File: config.mk
export PLATFORM = asap7
export DESIGN_NAME = mips_fetch_queue
export DESIGN_NICKNAME = d
export VERILOG_FILES = /design/src/rtl/mips_fetch_queue.sv
export SDC_FILE = /design/constraint.sdc
export NUM_CORES = 1
export LEC_CHECK = 0
export BUFFER_PORTS_ARGS = -buffer_cell BUFx4_ASAP7_75t_R
export CORE_MARGIN = 1
export CORE_UTILIZATION = 49
export CORNER = BC
export CTS_BUF_LIST = BUFx8_ASAP7_75t_R
export CTS_CLUSTER_DIAMETER = 50
export CTS_CLUSTER_SIZE = 10
export DETAILED_ROUTE_END_ITERATION = 8
export PLACE_DENSITY_LB_ADDON = 0.15
export SLEW_MARGIN = 10
export SYNTH_ARGS = -nofsm -noshare
export SYNTH_HDL_FRONTEND = slang
export SYNTH_SLANG_ARGS = --single-unit
File: constraint.sdc
# times in ps, capacitances in fF
create_clock -name clk -period 338 [get_ports clk]
set_input_delay 50.7 -clock clk [delete_from_list [all_inputs] [get_ports clk]]
set_output_delay 50.7 -clock clk [all_outputs]
set_load 1 [all_outputs]
File: src/rtl/mips_fetch_queue.sv
// MIPS fetch front end: fetch PC, credit-limited imem requests, tagged FIFO.
// Optional MIPS_FETCH_BYPASS_EN: empty-queue responses go straight to decode.
module mips_fetch_queue #(
  parameter int                ADDR_W   = 32,
  parameter logic [ADDR_W-1:0] RESET_PC = '0,
  parameter int                FQ_DEPTH = 4,
  parameter int                CNT_W    = 5
) (
  input  logic              clk,
  input  logic              reset,
  output logic              imem_req_o,
  output logic [ADDR_W-1:0] imem_addr_o,
  input  logic              imem_gnt_i,
  input  logic              imem_rvalid_i,
  input  logic [31:0]       imem_rdata_i,
  input  logic              redirect_i,
  input  logic [ADDR_W-1:0] redirect_pc_i,
  output logic              instr_valid_o,
  output logic [31:0]       instr_o,
  output logic [ADDR_W-1:0] instr_pc_o,
  input  logic              instr_ready_i,
  output logic [CNT_W-1:0]  fq_count_o
);

  localparam int PTR_W =
    (FQ_DEPTH > 1) ? $clog2(FQ_DEPTH) : 1;
  localparam logic [PTR_W-1:0] LAST =
    PTR_W'(FQ_DEPTH - 1);
  localparam logic [CNT_W:0] DEPTH_C =
    (CNT_W + 1)'(FQ_DEPTH);
  localparam logic [CNT_W-1:0] FULL_C =
    CNT_W'(FQ_DEPTH);
  localparam logic [ADDR_W-1:0] STEP =
    ADDR_W'(4);
  localparam logic [ADDR_W-1:0] ALIGN_M =
    ~ADDR_W'(3);

  typedef struct packed {
    logic [31:0]       instr;
    logic [ADDR_W-1:0] pc;
  } fq_entry_t;

  fq_entry_t         fq_mem [FQ_DEPTH];
  fq_entry_t         head;

  logic [ADDR_W-1:0] fetch_pc;
  logic [ADDR_W-1:0] resp_pc;
  logic [ADDR_W-1:0] tgt_pc;
  logic [CNT_W-1:0]  outstanding;
  logic [CNT_W-1:0]  out_nxt;
  logic [CNT_W-1:0]  out_rv;
  logic [CNT_W-1:0]  discard;
  logic [CNT_W-1:0]  count;
  logic [PTR_W-1:0]  wr_ptr;
  logic [PTR_W-1:0]  rd_ptr;
  logic [CNT_W:0]    credit_used;

  logic credit_ok;
  logic req;
  logic fire;
  logic accept;
  logic drop;
  logic empty;
  logic full;
  logic head_valid;
  logic push;
  logic pop;

  // request credit, response classification and counter next values
  always_comb begin
    credit_used = {1'b0, outstanding}
                + {1'b0, count};
    credit_ok   = credit_used < DEPTH_C;
    req         = reset & ~redirect_i & credit_ok;
    fire        = req & imem_gnt_i;
    accept      = imem_rvalid_i & ~redirect_i
                & (discard == '0);
    drop        = imem_rvalid_i & ~redirect_i
                & (discard != '0);
    empty       = count == '0;
    full        = count == FULL_C;
    tgt_pc      = redirect_pc_i & ALIGN_M;
    out_rv      = outstanding
                - CNT_W'(imem_rvalid_i);
    out_nxt     = out_rv + CNT_W'(fire);
  end

`ifdef MIPS_FETCH_BYPASS_EN
  logic byp;

  // head selection with empty-queue bypass of the live response
  always_comb begin
    byp        = accept & empty;
    head_valid = ~empty | byp;
    head       = empty ? {imem_rdata_i, resp_pc}
                       : fq_mem[rd_ptr];
    push       = accept & ~(byp & instr_ready_i);
    pop        = ~empty & instr_ready_i & ~redirect_i;
  end
`else
  // head selection straight from the queue
  always_comb begin
    head_valid = ~empty;
    head       = fq_mem[rd_ptr];
    push       = accept;
    pop        = ~empty & instr_ready_i & ~redirect_i;
  end
`endif

  // drive outputs; payload is zero while nothing is valid
  always_comb begin
    imem_req_o    = req;
    imem_addr_o   = fetch_pc;
    instr_valid_o = head_valid;
    instr_o       = head_valid ? head.instr : '0;
    instr_pc_o    = head_valid ? head.pc : '0;
    fq_count_o    = count;
  end

  // fetch PC: redirect target or advance on granted request
  always_ff @(posedge clk or negedge reset) begin
    if (!reset) begin
      fetch_pc <= RESET_PC;
    end else begin
      unique case (1'b1)
        redirect_i: fetch_pc <= tgt_pc;
        fire:       fetch_pc <= fetch_pc + STEP;
        default:    fetch_pc <= fetch_pc;
      endcase
    end
  end

  // response PC tag follows accepted responses
  always_ff @(posedge clk or negedge reset) begin
    if (!reset) begin
      resp_pc <= RESET_PC;
    end else begin
      unique case (1'b1)
        redirect_i: resp_pc <= tgt_pc;
        accept:     resp_pc <= resp_pc + STEP;
        default:    resp_pc <= resp_pc;
      endcase
    end
  end

  // in-flight count; redirect marks every survivor as stale
  always_ff @(posedge clk or negedge reset) begin
    if (!reset) begin
      outstanding <= '0;
      discard     <= '0;
    end else begin
      outstanding <= out_nxt;
      unique case (1'b1)
        redirect_i: discard <= out_rv;
        drop:       discard <= discard - 1'b1;
        default:    discard <= discard;
      endcase
    end
  end

  // queue pointers and occupancy; redirect flushes
  always_ff @(posedge clk or negedge reset) begin
    if (!reset) begin
      wr_ptr <= '0;
      rd_ptr <= '0;
      count  <= '0;
    end else if (redirect_i) begin
      wr_ptr <= '0;
      rd_ptr <= '0;
      count  <= '0;
    end else begin
      if (push)
        wr_ptr <= (wr_ptr == LAST) ? '0
                : wr_ptr + 1'b1;
      if (pop)
        rd_ptr <= (rd_ptr == LAST) ? '0
                : rd_ptr + 1'b1;
      count <= count + CNT_W'(push)
             - CNT_W'(pop);
    end
  end

  // queue storage; contents are masked until valid
  always_ff @(posedge clk) begin
    if (push)
      fq_mem[wr_ptr] <= {imem_rdata_i, resp_pc};
  end

  // credit accounting must never let a push hit a full queue
  a_no_overflow: assert property (
    @(posedge clk) disable iff (!reset)
    !(push && full)
  );

endmodule

==> metrics.cfg, run 1 <==
[cts]
clk_pin_slew_worst_paths_ps=12
cts_sinks=327
cts.htree.levels=2
ctsResizeCount=0
clock_latency_ps=64
cts_tree=done
root_buffer=BUFx8
cts_made_buffers=38
clock_path_buffers=3

[worst_hold_path]
hold_path_class=in -> reg
hold_depth=3

[detailed_routing]
drtAntennaViolNets=0
drt_wl_total_um=5030
vias_per_cell=7.51
post-route-drc-count=0
first_pass_iters=4
routedWlPerCell_um=2.27
drt_iter0_drc=366
via_count=16636

[cells_and_area]
fin_util_pct=55.0
multi_input_area_sq_um=117
diodes=0
final_nets=2110
final_area_sq_um=266
seq_area_sq_um=102
drive_above_1_share_pct=35.2
fill_cells=2583
final_cells=2215
syn2layout_area_growth_pct=10.2

[power_and_ir_drop]
power_mw=4.95
powerDensity_nw_per_um2=18600
p_leak_nw=172
ir_drop_v=0.00678

[sta]
finClkSkew_ps=4.11
fmax_mhz=3060
rsz0062_at_grt=false
drv_slew=0
worstMarginPinSlew_ps=162
finalHoldViolCount=0
maxSlewHeadroom_pct=49.3
tns_ps=0
setup_viol=0
min_period_ps=327
fin_crit_sh_pct=96.6

[global_routing]
grt_start_max_net_pins=65
grt_usage_pct=10.3
overflow=0
grt_pass1_vias=15283
grt_pass1_wl_um=7880

[yosys]
synth.distinct_cells=47
async_flop_share_pct=24.2
synthFlopType=DFFHQNx1
yosysWarnings=1
postSynthAreaPerCell_sq_um=0.130
syn_inst=1859
ys_seq_area_share_pct=42.3
ys_ff_latch=327
syn_area_sq_um=242

[job]
maxCapViolCount=0

[placement]
place_area_sq_um=258
routabilityCongestion=0.554
dp_hpwl_um=3310
dp.cells=2155
port-buffer-count=166

[die]
coreArea_sq_um=484
die_width_um=24.2
num_io_pins=173
num_rows=81
dieArea_sq_um=586
dieHeight_um=24.2
start_util_pct=49.9

[worst_setup_path]
critPathKind=reg -> out
required_ps=287
critPathArrivalTime_ps=276
path_max_fanout=64
cp-start-kind=flip-flop
rrSetupSlack_ps=47
end_kind=output port
rr_worst_depth=10

[run_status]
run_status=completed

## flip-flops by register name, indices dropped and copies added (netlist names)
signal and count:
fq_count_o 5, rd_ptr 2, discard 5, wr_ptr 2, resp_pc 30, fq_mem 248
imem_addr_o 30, outstanding 5
## critical path: stages, from the launching register on
cell         delay (ps)
DFFASRHQNx1          58
INVx1                14
OR4x2                35
BUFx6f               24
OA21x2               31
BUFx4                19
## cell usage after synthesis (all sizes together) (4+ instances only)
cell	n	area share [%]
OR5	6	0.29
XNOR2	15	1.0
AOI21	37	1.8
BUF	152	5.3
OA211	137	6.6
AO32	21	1.0
NOR2	90	3.3
INV	204	3.7
OAI21	7	0.34
NAND3	4	0.27
DFFHQN	248	30
OA21	169	7.1
AND4	8	0.34
NAND2	241	8.7
DFFASRHQN	79	12
OR4	16	0.68
OR3	38	1.4
AO221	10	0.60
AO31	4	0.39
AND2	106	3.8
AOI211	6	0.43
XOR2	6	0.40
OR2	14	0.51
AO21	186	6.7
AND3	19	0.69
AND5	13	0.70
AO22	4	0.22
## final cells by class
class,count,share of cell area (%)
tie,83,1.36
timing repair buffer,211,8.09
clock buffer,41,2.69
sequential,327,38.4
inverter,204,3.35
tap,162,1.77
multi-input combinational,1174,44.1
clock inverter,13,0.224
## layout by cell type (no fill, tap or decap), types with 8 or more instances in the layout
master / instances
BUFx6f: 12
TIEHIx1: 79
BUFx4: 166
DFFHQNx1: 248
INVx1: 216
BUFx8: 41
BUFx3: 30
AO221x1: 10
AO21x1: 186
AND2x2: 106
OR2x2: 14
OA211x2: 137
AND4x1: 8
AOI21x1: 37
NOR2x1: 90
OR4x1: 14
AND5x1: 12
NAND2x1: 241
AND3x1: 14
XNOR2x2: 15
DFFASRHQNx1: 79
OA21x2: 169
OR3x1: 36
AO32x1: 21
## what timing repair did
item	CTS	global route
endpoints found under the setup margin	0	13
setup buffers	0	3
hold endpoints to repair	16	0
hold buffers	3	0
## power breakdown
group	leakage [nW]	switching (mW)	total [mW]	internal, mW
logic	120	0.776	2.04	1.26
clock network	6.49	0.502	1.06	0.556
registers	45.5	0.185	1.85	1.67
## stage by stage
stage,worst slack [ps],hold WS [ps]
finish,11.4,4.32
detailed placement,43.9,36.5
floorplan,26.6,33.8
global placement,45.8,36.2
CTS,10.7,0.880
global route,1.72,0.895
## per-layer routing
layer  global-route usage [%]  up-vias  wire length [um]
M1                          -     6500                 -
M2                       24.8     9085              2040
M3                       20.7      925              2400
M4                       2.75      126               468
M5                       1.87        0               122
M6                          0        0                 0
M7                          0        -                 0
## final timing paths
kind	start	endpoint
max in group asynchronous	reset	imem_addr_o[2]
worst max-delay path	fq_count_o[2]	instr_o[8]
worst min-delay path	redirect_pc_i[27]	resp_pc[27]
worst max register to register	fq_count_o[3]	fq_count_o[4]
min in group asynchronous	reset	outstanding[4]
worst min register to register	fq_mem[2][21]	fq_mem[2][21]
## cells by family after synthesis
logic type                 synth area share, %
other                                   0.0362
DFF                                       42.3
xor gates and xnor gates                  1.39
buffers and inverters                     9.04
and+or+nand+nor                           20.9
AOI/OAI and AO/OA                         26.2
adders and majority gates                0.139
Power figures use the tool's default switching activity.
==> run 2, diff against run 1 <==
Settings changed: CELL_PAD_IN_SITES_DETAIL_PLACEMENT from default to 1, CELL_PAD_IN_SITES_GLOBAL_PLACEMENT from default to 2, CORE_UTILIZATION 49 to 41.
==> metrics.cfg, run 2 (synthesis gave the netlist of run 1 again) <==
[power_and_ir_drop]
powerDensity_nw_per_um2=18600
p_leak_nw=173
ir_drop_v=0.00626

[die]
dieHeight_um=26.3
dieArea_sq_um=690
coreArea_sq_um=583
die_width_um=26.3
num_rows=89
num_io_pins=173
start_util_pct=41.5

[sta]
min_period_ps=328
fin_crit_sh_pct=97.1
tns_ps=0
whs_ps=-1.64
fmax_mhz=3050
finClkSkew_ps=4.32
worstMarginPinSlew_ps=204
drv_slew=0
maxSlewHeadroom_pct=36.2
finalHoldViolCount=2
setup_viol=0

[cts]
clock_latency_ps=64
clk_pin_slew_worst_paths_ps=14
cts_sinks=327
cts_tree=done
cts_made_buffers=38
ctsResizeCount=0
clock_path_buffers=3
cts.htree.levels=2
root_buffer=BUFx8

[global_routing]
grt_start_max_net_pins=84
grt_pass1_vias=15910
overflow=0
grt_usage_pct=9.50
grt_pass1_wl_um=8560

[detailed_routing]
first_pass_iters=4
drt_iter0_drc=320
drtAntennaViolNets=0
post-route-drc-count=0
drt_wl_total_um=5530
via_count=16794
routedWlPerCell_um=2.48
vias_per_cell=7.52

[worst_setup_path]
critPathKind=reg -> out
path_cells=BUFx3 -> BUFx6f -> NAND2x1 -> OA211x2 -> OA21x2 -> BUFx4
path_max_fanout=57
end_kind=output port
cp-start-kind=flip-flop
required_ps=287
crit_slowest_cell=DFFASRHQNx1
critPathArrivalTime_ps=278
crit_path_max_incr_delay_ps=46

[cells_and_area]
diodes=0
drive_above_1_share_pct=35.3
top_register=fq_mem
syn2layout_area_growth_pct=10.6
fill_cells=3758
seq_area_sq_um=102
final_area_sq_um=267
final_common_cell=DFFHQNx1
multi_input_area_sq_um=117
final_nets=2113
largest_reg_flops=248
mostFrequentLayoutCells=DFFHQNx1 (248), NAND2x1 (241), INVx1 (216), AO21x1 (186), OA21x2 (169)

[placement]
place_area_sq_um=259
dp_hpwl_um=3690
port-buffer-count=166
routabilityCongestion=0.551

[worst_hold_path]
hold_path_class=in -> async

[run_status]
run_status=finished, violations left
violations=negative hold slack

[job]
maxCapViolCount=0

run 2: per-stage QoR:
step	instances	setup slack (ps)	util, %	power [mW]
6_report	2234	9.72	45.9	4.97
5_1_grt	2234	-0.816	45.9	5.15
4_1_cts	2228	6.16	45.8	5.02
3_5_place_dp	2174	36.6	44.5	3.96
3_3_place_gp	2174	36.5	44.5	3.96
2_1_floorplan	1940	26.6	-	3.25
run 2: layout make-up:
type                    count  share of cell area (%)
clock buffers              41                    2.68
clock inverters            13                   0.224
inverters                 204                    3.34
multi-input cells        1174                    43.9
flip-flops and latches    327                    38.3
well taps                 178                    1.94
tie cells                  83                    1.36
repair buffers            214                    8.25
run 2: path summary, 6_finish.rpt:
check	from	cells after the start	slack [ps]	end
min in group clk	redirect_pc_i[21]	3	6	imem_addr_o[21]
setup / recovery	rd_ptr[0]	6	10	instr_o[2]
hold reg to reg	fq_mem[0][31]	1	37	fq_mem[0][31]
setup reg to reg	discard[0]	9	50	fq_count_o[4]
hold / removal	reset	2	-2	outstanding[0]
max in group asynchronous	reset	2	269	imem_addr_o[5]
run 2: worst max-delay path, delay by kind of cell, from the launching register on:
kind / cells / cell delay, ps
simple gates: 1 / 24
flops: 1 / 46
buf+inv: 3 / 69
compound gates: 2 / 39
run 2: repair_timing:
action / 4_1_cts / 5_1_grt
endpoints found under the hold margin: 0 / 1
hold buffers: 0 / 1
endpoints found under the setup margin: 0 / 36
setup buffers: 0 / 5
run 2: report_power, final:
| group | total, mW | switching [mW] | internal [mW] |
|---|---|---|---|
| clock | 1.07 | 0.516 | 0.556 |
| combinational | 2.05 | 0.785 | 1.26 |
| sequential | 1.85 | 0.182 | 1.67 |
| total | 4.97 | 1.48 | 3.48 |
run 2: metal layers:
layer / wire, um / GRT usage (%)
M7: 0 / 0
M6: 0 / 0
M5: 118 / 1.63
M4: 375 / 2.50
M3: 2680 / 19.5
M2: 2360 / 22.5
==> run 3, diff against run 2 <==
Settings changed: HOLD_SLACK_MARGIN from default to 6.0.
==> metrics.cfg, run 3 (synthesis gave the netlist of run 1 again) <==
[cts]
clk_pin_slew_worst_paths_ps=13
clock_path_buffers=3
clock_latency_ps=64
cts.htree.levels=2
cts_tree=done
root_buffer=BUFx8
cts_sinks=327
cts_made_buffers=38

[cells_and_area]
drive_above_1_share_pct=36.6
mostFrequentLayoutCells=DFFHQNx1 (248), NAND2x1 (241), INVx1 (216), AO21x1 (186), OA21x2 (169)
fill_cells=3783
seq_area_sq_um=102
largest_reg_flops=248
final_common_cell=DFFHQNx1
top_register=fq_mem
diodes=0
syn2layout_area_growth_pct=11.9
final_nets=2156
multi_input_area_sq_um=117

[detailed_routing]
m2Wirelength_um=2380
vias_per_cell=7.47
first_pass_iters=4
drt_iter0_drc=360
drtAntennaViolNets=0
wl_m4_um=365
m3WireLength_um=2710
via_count=17003
routedWlPerCell_um=2.45
highest_layer=M5
post-route-drc-count=0
drt_wl_total_um=5570

[worst_setup_path]
end_kind=output port
r2r_end=fq_count_o[4]
critPathArrivalTime_ps=279
required_ps=287
worstReg2RegStart=discard[0]
cp-start-kind=flip-flop
path_max_fanout=64
rr_worst_depth=9
rrSetupSlack_ps=50
critPathKind=reg -> out

[power_and_ir_drop]
powerDensity_nw_per_um2=18400
switching_share_pct=29.8
sequentialPowerShare_pct=37.1
combPwrFrac_pct=41.4
p_leak_nw=175
pwr-share-clk_pct=21.5
p_switching_mw=1.49
ir_drop_v=0.00631
intPower_mw=3.50

[placement]
port-buffer-count=166
routabilityCongestion=0.551
dp_hpwl_um=3690
place_ws_ps=36.6

[global_routing]
grt_pass1_wl_um=8620
grt_pass1_vias=16140
grt_start_max_net_pins=84
overflow=0
grt_usage_pct=9.55

[sta]
worstMarginPinSlew_ps=200
tns_ps=0
min_period_ps=330
maxSlewHeadroom_pct=37.6
fin_ws_ps=8.45
finalHoldViolCount=0
finClkSkew_ps=4.32
setup_viol=0
drv_slew=0
fmax_mhz=3030
fin_crit_sh_pct=97.5

[run_status]
run_status=completed

[die]
num_io_pins=173
die_width_um=26.3
dieArea_sq_um=690
num_rows=89
start_util_pct=41.5
coreArea_sq_um=583
dieHeight_um=26.3

[worst_hold_path]
min_from=imem_rdata_i[4]
hold_depth=2
hold_path_class=in -> reg
whs_endpoint=fq_mem[0][36]

[job]
maxCapViolCount=0

run 3: changes by cell type in the layout (fill, tap and decap cells not counted), sizes merged:
| cell | before | now |
|---|---|---|
| BUF | 255 | 298 |
run 3: stage by stage:
step	instance area (sq um)	utilization, %	total power [mW]	hold slack [ps]	instances
3_5_place_dp	259	44.5	3.96	36.5	2174
5_1_grt	270	46.4	5.17	6.44	2277
4_1_cts	270	46.3	5.03	6.12	2270
2_1_floorplan	245	-	3.25	33.8	1940
3_3_place_gp	259	44.5	3.96	36.2	2174
6_report	270	46.4	4.98	11.6	2277
run 3: cell type report:
| cell class | instances | share of cell area [%] |
|---|---|---|
| multi-input combinational | 1174 | 43.4 |
| sequential | 327 | 37.8 |
| timing repair buffer | 257 | 9.32 |
| inverter | 204 | 3.30 |
| clock buffer | 41 | 2.65 |
| tap | 178 | 1.92 |
| tie | 83 | 1.34 |
| clock inverter | 13 | 0.221 |
run 3: worst max path at each step:
stage	start	endpoint	slack (ps)
after floorplan	imem_rvalid_i	fq_count_o[4]	27
final	fq_count_o[3]	instr_o[5]	8
after global placement	imem_rvalid_i	fq_count_o[4]	36
after detailed placement	imem_rvalid_i	fq_count_o[4]	37
after CTS	fq_count_o[2]	instr_pc_o[17]	6
after global routing	fq_count_o[3]	instr_o[3]	-0.8
run 3: what timing repair did:
action                                  CTS  global route
hold buffers                             42             2
endpoints found under the setup margin    0            36
resized for setup                         0             0
setup buffers                             0             5
hold endpoints to repair                 74             3
run 3: routing by layer:
metal / track usage [%] / vias up
M7: 0 / -
M6: 0 / 0
M5: 1.64 / 0
M4: 2.49 / 132
M3: 19.7 / 648
M2: 22.5 / 9631
M1: - / 6592
run 3: power by group through the flow:
stage          Sequential [mW]  Combinational [mW]  Clock (mW)
6_report                  1.85                2.06        1.07
3_5_place_dp              1.89                2.07           0
5_1_grt                   1.86                2.17        1.14
4_1_cts                   1.85                2.08        1.09
2_1_floorplan             1.85                1.40           0
3_3_place_gp              1.89                2.06           0
run 3: critical path, cell delays in order (launching register included):
cell and delay (ps):
DFFASRHQNx1 54, NAND2x1 11, OR4x2 36, BUFx6f 21
OA21x2 33, BUFx4 19
